**src/rtl/gpio_int_rst_gen.sv**
```systemverilog
// Global reset sequencer: holds the active-low global reset through POR/HOLD,
// waits for all PLLs to be stably locked, then releases; records sticky reset causes.
module gpio_int_rst_gen #(
  parameter int N_PLL           = 2,
  parameter int SYNC_STAGES     = 2,
  parameter int HOLD_CYC        = 16,
  parameter int LOCK_STABLE_CYC = 1024
) (
  input  logic             clk_50m,
  input  logic             rst_50m,
  input  logic [N_PLL-1:0] i_pll_locked,
  input  logic             i_sw_rst_req,
  input  logic             i_wdt_expire,
  input  logic             i_cause_clr,
  output logic             o_rstn_50m,
  output logic [3:0]       o_rst_cause,
  output logic             o_rst_active,
  output logic [1:0]       o_state
);

  localparam int HW = (HOLD_CYC > 1) ? $clog2(HOLD_CYC) : 1;
  localparam int LW = $clog2(LOCK_STABLE_CYC) + 1;
  localparam logic [HW-1:0] HOLD_LAST = HW'(HOLD_CYC - 1);
  localparam logic [LW-1:0] LOCK_LAST = LW'(LOCK_STABLE_CYC - 1);

  typedef enum logic [1:0] {
    ST_HOLD      = 2'd0,
    ST_WAIT_LOCK = 2'd1,
    ST_RUN       = 2'd2
  } state_e;

  state_e                          state_q, state_d;
  logic [HW-1:0]                   hold_cnt_q, hold_cnt_d;
  logic [LW-1:0]                   lock_cnt_q, lock_cnt_d;
  logic [SYNC_STAGES-1:0][N_PLL-1:0] sync_q, sync_d;
  logic [3:0]                      cause_q, cause_d;
  logic [3:0]                      cause_set;
  logic                            rstn_q, rstn_d;
  logic                            active_q, active_d;
  logic                            all_locked;

  // Stage 0 samples the raw lock flags; the last stage is the only one used.
  assign sync_d     = {sync_q[SYNC_STAGES-2:0], i_pll_locked};
  assign all_locked = &sync_q[SYNC_STAGES-1];

  always_comb begin
    state_d    = state_q;
    hold_cnt_d = hold_cnt_q;
    lock_cnt_d = lock_cnt_q;
    cause_set  = 4'b0000;
    case (state_q)
      ST_HOLD: begin
        if (hold_cnt_q == HOLD_LAST) begin
          state_d    = ST_WAIT_LOCK;
          hold_cnt_d = '0;
          lock_cnt_d = '0;
        end else begin
          hold_cnt_d = hold_cnt_q + 1'b1;
        end
      end
      ST_WAIT_LOCK: begin
        if (!all_locked) begin
          lock_cnt_d = '0;
        end else begin
          lock_cnt_d = lock_cnt_q + 1'b1;
          if (lock_cnt_q == LOCK_LAST) state_d = ST_RUN;
        end
      end
      ST_RUN: begin
        cause_set = {i_wdt_expire, i_sw_rst_req, !all_locked, 1'b0};
        if (|cause_set) begin
          state_d    = ST_HOLD;
          hold_cnt_d = '0;
        end
      end
      default: begin
        state_d    = ST_HOLD;
        hold_cnt_d = '0;
      end
    endcase
    // A clear in the same cycle as an event keeps only the new event.
    cause_d  = (i_cause_clr ? 4'b0000 : cause_q) | cause_set;
    rstn_d   = (state_d == ST_RUN);
    active_d = (state_d != ST_RUN);
  end

  always_ff @(posedge clk_50m or posedge rst_50m) begin
    if (rst_50m) begin
      state_q    <= ST_HOLD;
      hold_cnt_q <= '0;
      lock_cnt_q <= '0;
      sync_q     <= '0;
      cause_q    <= 4'b0001;
      rstn_q     <= 1'b0;
      active_q   <= 1'b1;
    end else begin
      state_q    <= state_d;
      hold_cnt_q <= hold_cnt_d;
      lock_cnt_q <= lock_cnt_d;
      sync_q     <= sync_d;
      cause_q    <= cause_d;
      rstn_q     <= rstn_d;
      active_q   <= active_d;
    end
  end

  assign o_rstn_50m   = rstn_q;
  assign o_rst_active = active_q;
  assign o_rst_cause  = cause_q;
  assign o_state      = state_q;

endmodule

```
**config.mk**
```make
export PLATFORM = ihp-sg13g2
export DESIGN_NAME = gpio_int_rst_gen
export DESIGN_NICKNAME = d
export VERILOG_FILES = /design/src/rtl/gpio_int_rst_gen.sv
export SDC_FILE = /design/constraint.sdc
export NUM_CORES = 1
export LEC_CHECK = 0
export BUFFER_PORTS_ARGS = -buffer_cell sg13g2_buf_4
export CAP_MARGIN = 20
export CORE_MARGIN = 20
export CORE_UTILIZATION = 45
export DETAILED_ROUTE_END_ITERATION = 8
export GPL_TIMING_DRIVEN = 0
export HOLD_SLACK_MARGIN = 0.02
export MAX_ROUTING_LAYER = Metal4
export PLACE_DENSITY = 0.66
export RECOVER_POWER = 100
export SYNTH_ARGS = -nofsm -noshare
export SYNTH_HDL_FRONTEND = slang
export SYNTH_SLANG_ARGS = --single-unit
export TNS_END_PERCENT = 20
```
**constraint.sdc**
```tcl
create_clock -name clk_50m -period 2.1 [get_ports clk_50m]
set_input_delay 0.105 -clock clk_50m [delete_from_list [all_inputs] [get_ports clk_50m]]
set_output_delay 0.105 -clock clk_50m [all_outputs]
set_load 0.01 [all_outputs]
```
==> summary.txt, run 1 <==
Core ar. - 4500 µm²
PwrDens - 346 nW/µm²
Critical path buffers and inverters - 2
final hold violations - 0
# IOs - 15
Reg2Reg Launch Point - o_rstn_50m
Least-Margin Pin Slew - 300 ps
Placed Instances - 148
Metal2 Wirelength - 2.19 mm
Hold Path Sink - o_rst_cause[2]
DP Worst Slack - 872 ps
port bufs - 14
max cap viols - 0
initial antenna violation count - 0
Crit path largest cell delay - 410 ps
Fillers - 254
Max Clock Skew - 5.76 ps
DIE AREA - 12200 µm²
Yosys reg bits - 26
crit-path leading delay family - buffers and inverters
# diodes - 0
Final Cycle Share - 0.737
critical path's slowest cell - dlygate4sd3_1
most used cell, CP - a21o_1
CTS tree - built
GPL Wtd Cong - 0.614
Hold Startpoint - i_sw_rst_req
DRC Markers - 0
Clock Latency Late Sink - 200 ps
critical path endpoint category - flop
Syn Nets - 135
Finished Layout Cells - 157
ratio of cells with drive above 1 in the final layout - 0.0637
R2R Setup Slk - 550 ps
status - complete, no violations
Placement Cell Area - 2480 µm²
CTS resizes - 0
Layout area overhead - 15.0%
CTS Sinks - 26
fmax - 646 MHz
Yosys cell types - 25
Final min period - 1550 ps
Final Cell Area - 2570 µm²
kind of critical path - reg2reg
worst hold-check path type - in2reg
Gate Count Post-Synth - 128
routed wl Metal4 - 113 µm
Via density - 6.52
Synth Flop Type - dfrbpq_1
Cell Chain, Critical Path - dlygate4sd3_1, buf_1, nand2b_1, nor2_1, a21o_1, a21o_1
pin count of the biggest net entering global routing - 9
most frequent cells in the layout - dfrbpq_1 (26), nand2_1 (16), inv_1 (13)
cell count of the worst reg-to-reg path - 6
Initial Util - 0.496
Die Height - 110 µm
slew margin rel. - 0.880
cell depth of the worst hold path - 3
DR WL Metal3 - 1.46 mm
FP Rows - 17
final WL - 3.76 mm
n_taps - 0
final setup violation count - 0
register area share after synthesis - 0.571
WP data arrival - 1630 ps
Ys Warns - 1
final worst slack - 552 ps
CTS H-tree lvls - 2
Mapped Area - 2230 µm²
DR vias - 1023
post-route ant nets - 0
syn avg cell area - 17.4 µm²
global-route wire length before repair - 6.16 mm
vias in the first global route - 986
crit start category - flop
Worst EP required - 2190 ps
pins over their fanout limit - 0
Remaining Overflow, GRT - 0
1st-iter DRT viols - 115
Num CTS Buffers - 5
drt wl/cell - 23.9 µm
Final Max Tran Viols - 0
worst ir drop on vdd - 3840 µV
width of the chip - 110 µm
Worst-path clk slew - 50 ps
Root Buffer - buf_4
FF-to-FF End - lock_cnt_q[6]
Nets - 164
clock buffer depth - 2
most common cell after layout, fill and taps aside - dfrbpq_1
1st-pass router iterations - 4
DPL Wire Length - 2.87 mm
RSZ-0062 raised after global routing - false
setup_tns - 0 ps
GRT Resource Usage Total - 0.0643
CP max FO - 8
Leak - 131 nW
## logic make-up (layout without fill, tap and decap cells)
family	count (synthesis)	after routing	share of synthesized area
and+or+nand+nor	56	56	0.228
AOI/OAI and AO/OA	28	28	0.130
DFF	26	26	0.571
buffers and inverters	15	44	0.0472
muxes	2	2	0.0171
xor gates and xnor gates	1	1	0.00650
## area by class of cell
class                   count  area (µm²)  area share
repair buffers             22         258       0.100
plain buffers               4        38.1      0.0149
multi-input cells          87         853       0.332
inverters                  11        59.9      0.0233
clock buffers               5        72.6      0.0283
clock inverters             2        10.9     0.00424
flip-flops and latches     26        1270       0.496
## stage by stage
stage | hold slack, ps | power (mW) | utilization
3_5_place_dp | 188 | 0.700 | 0.550
2_1_floorplan | 137 | 0.687 | -
5_1_grt | 82.1 | 0.917 | 0.570
6_report | 87.6 | 0.888 | 0.570
4_1_cts | 76.1 | 0.896 | 0.576
3_3_place_gp | 184 | 0.697 | 0.541
## routing by layer
layer   track usage  part of all wire
Metal5            -                 0
Metal4            0             0.030
Metal3       0.0647              0.39
Metal2        0.128              0.58
## synthesized netlist by cell type, types with 2 or more instances
cell | count | area [µm²]
o21ai_1 | 12 | 109
nor2_1 | 5 | 36.3
a21o_1 | 9 | 114
nor3_1 | 8 | 72.6
nand2b_1 | 3 | 27.2
nor2b_1 | 2 | 18.1
buf_1 | 3 | 21.8
inv_1 | 11 | 59.9
nand4_1 | 4 | 43.5
and2_1 | 4 | 36.3
nand3b_1 | 2 | 25.4
nand2_1 | 16 | 116
a22oi_1 | 2 | 21.7
a21oi_1 | 5 | 45.4
nand3_1 | 7 | 63.5
dfrbpq_1 | 26 | 1270
## where the power goes
group | total (mW) | switching [mW] | internal (mW)
sequential | 0.667 | 0.00224 | 0.664
combinational | 0.0256 | 0.0143 | 0.0112
clock | 0.196 | 0.105 | 0.0909
## worst max-delay path by stage
stage,start,slack (ps),to,cells after the start
after global routing,o_rstn_50m,430,lock_cnt_q[1],6
final,o_rstn_50m,550,lock_cnt_q[6],6
after floorplan,lock_cnt_q[0],1150,lock_cnt_q[9],4
after detailed placement,o_rstn_50m,870,lock_cnt_q[6],6
after CTS,o_rstn_50m,860,lock_cnt_q[6],6
after global placement,lock_cnt_q[0],1000,o_rst_active,4
## sequential cells by signal (all words and copies together) (netlist names)
signal        count
o_state           1
o_rst_active      1
o_rstn_50m        1
sync_d            2
sync_q            2
hold_cnt_q        4
lock_cnt_q       11
o_rst_cause       4
## worst min-delay path: stages
cell and delay, ps:
buf_4 60, a22oi_1 60, inv_1 30
## timing repair
item                                    in CTS  in global routing
endpoints found under the setup margin       0                  0
hold buffers                                 2                  0
endpoints found under the hold margin        2                  0
setup buffers                                0                  0
(Power assumes the default switching activity.)
==> run 2: changes to the inputs <==
PLACE_DENSITY = 0.69   (was 0.66)
clock period = 1.4 ns   (was 2.1 ns; I/O delays follow)
==> summary.txt, run 2 (synthesis gave the netlist of run 1 again) <==
Final Max Tran Viols - 0
Hold Startpoint - i_wdt_expire
CTS tree - built
worst hold-check path type - in2reg
n_taps - 0
post-route ant nets - 0
RSZ-0062 raised after global routing - false
final worst slack - 189 ps
fmax - 826 MHz
1st-pass router iterations - 4
Initial Util - 0.496
Via density - 6.43
Int Pwr - 1.15 mW
postcts setup bufs - 0
Clock Latency Late Sink - 200 ps
Worst EP required - 1480 ps
DRC Markers - 0
CTS resizes - 0
Num CTS Buffers - 5
final hold violations - 0
Largest register FFs - 11
Fillers - 247
# diodes - 0
most frequent cells in the layout - dfrbpq_1 (26), nand2_1 (16), inv_1 (13), buf_1 (13), o21ai_1 (12)
CP max FO - 8
R2R Setup Slk - 190 ps
Least-Margin Pin Slew - 308 ps
ratio of cells with drive above 1 in the final layout - 0.0637
Nets - 164
Metal3 Usage GRT - 0.0659
Max Clock Skew - 2.13 ps
pins over their fanout limit - 0
port bufs - 14
Metal4 Use GR - 0
DP Worst Slack - 214 ps
power share of the sequential group - 0.751
layer with the highest usage - Metal2
Metal2 Use GR - 0.124
CTS Hold Buffers Added - 2
Final Cycle Share - 0.865
CTS H-tree lvls - 2
FP Rows - 17
global-route wire length before repair - 6.08 mm
Layout area overhead - 14.6%
switch share - 0.136
Sw Pwr - 0.181 mW
Final min period - 1210 ps
Leak - 133 nW
critical path endpoint category - flop
PwrDens - 521 nW/µm²
GRT Resource Usage Total - 0.0635
largest reg by FF count - lock_cnt_q
1st-iter DRT viols - 68
Worst-path clk slew - 50 ps
Comb pwr share - 0.028
Reg2Reg Launch Point - o_rstn_50m
width of the chip - 110 µm
Die Height - 110 µm
max cap viols - 0
DR vias - 1009
final setup violation count - 0
clock network fraction of design power - 0.220
crit start category - flop
Remaining Overflow, GRT - 0
kind of critical path - reg2reg
status - complete, no violations
crit path from - o_rstn_50m
setup_tns - 0 ps
drt wl/cell - 23.4 µm
DIE AREA - 12200 µm²
DPL Wire Length - 2.81 mm
clock buffer depth - 2
pin count of the biggest net entering global routing - 9
initial antenna violation count - 0
WP data arrival - 1290 ps
Root Buffer - buf_4
GPL Wtd Cong - 0.605
most common cell after layout, fill and taps aside - dfrbpq_1
Power Total - 1.33 mW
# IOs - 15
Core ar. - 4500 µm²
CTS Sinks - 26
worst ir drop on vdd - 2770 µV
slew margin rel. - 0.877
final WL - 3.67 mm
vias in the first global route - 971
run 2: cell count changes in the layout (fill, tap and decap cells not counted):
cell / change
buf_1: +1
dlygate4sd3_1: -1
run 2: metal layers:
layer   up-vias  wire (µm)  share of wire
Metal1      523          -              -
Metal2      467       2120           0.58
Metal3       19       1470           0.40
Metal4        0         84          0.023
Metal5        -          0              0
run 2: final cells by class:
cell class                 count  area (µm²)  share of cell area
clock buffer                   5        72.6              0.0284
clock inverter                 2        10.9             0.00426
timing repair buffer          22         258               0.101
multi-input combinational     87         853               0.334
buffer                         4        29.0              0.0114
inverter                      11        59.9              0.0234
sequential                    26        1270               0.498
run 2: power by group through the flow:
stage	Combinational, mW	Clock [mW]	Sequential, mW
CTS	0.0396	0.307	0.999
finish	0.0378	0.293	1.00
global placement	0.0317	0	1.01
detailed placement	0.0359	0	1.01
global route	0.0420	0.330	0.999
floorplan	0.0180	0	1.01
run 2: through the flow:
stage	area, µm²	instances	hold WS (ps)	utilization
after global placement	2430	142	162	0.541
final	2560	157	48.7	0.568
after CTS	2590	157	36.5	0.576
after floorplan	2230	128	102	-
after global routing	2560	157	48.3	0.568
after detailed placement	2480	148	162	0.550
run 2: path summary, 6_finish.rpt:
path | end | cells after the start
max reg2reg | hold_cnt_q[1] | 7
min | o_rst_cause[3] | 3
max | hold_cnt_q[1] | 7
min reg2reg | sync_q[2] | 0
max in group asynchronous | lock_cnt_q[2] | 4
min in group asynchronous | o_state[0] | 3
run 2: critical path, cell delays in order, from the launching register on:
cell and delay, ps:
dfrbpq_1 200, buf_1 100, buf_1 160, nand2b_1 100
or4_1 190, buf_1 130, o21ai_1 80, a21o_1 140
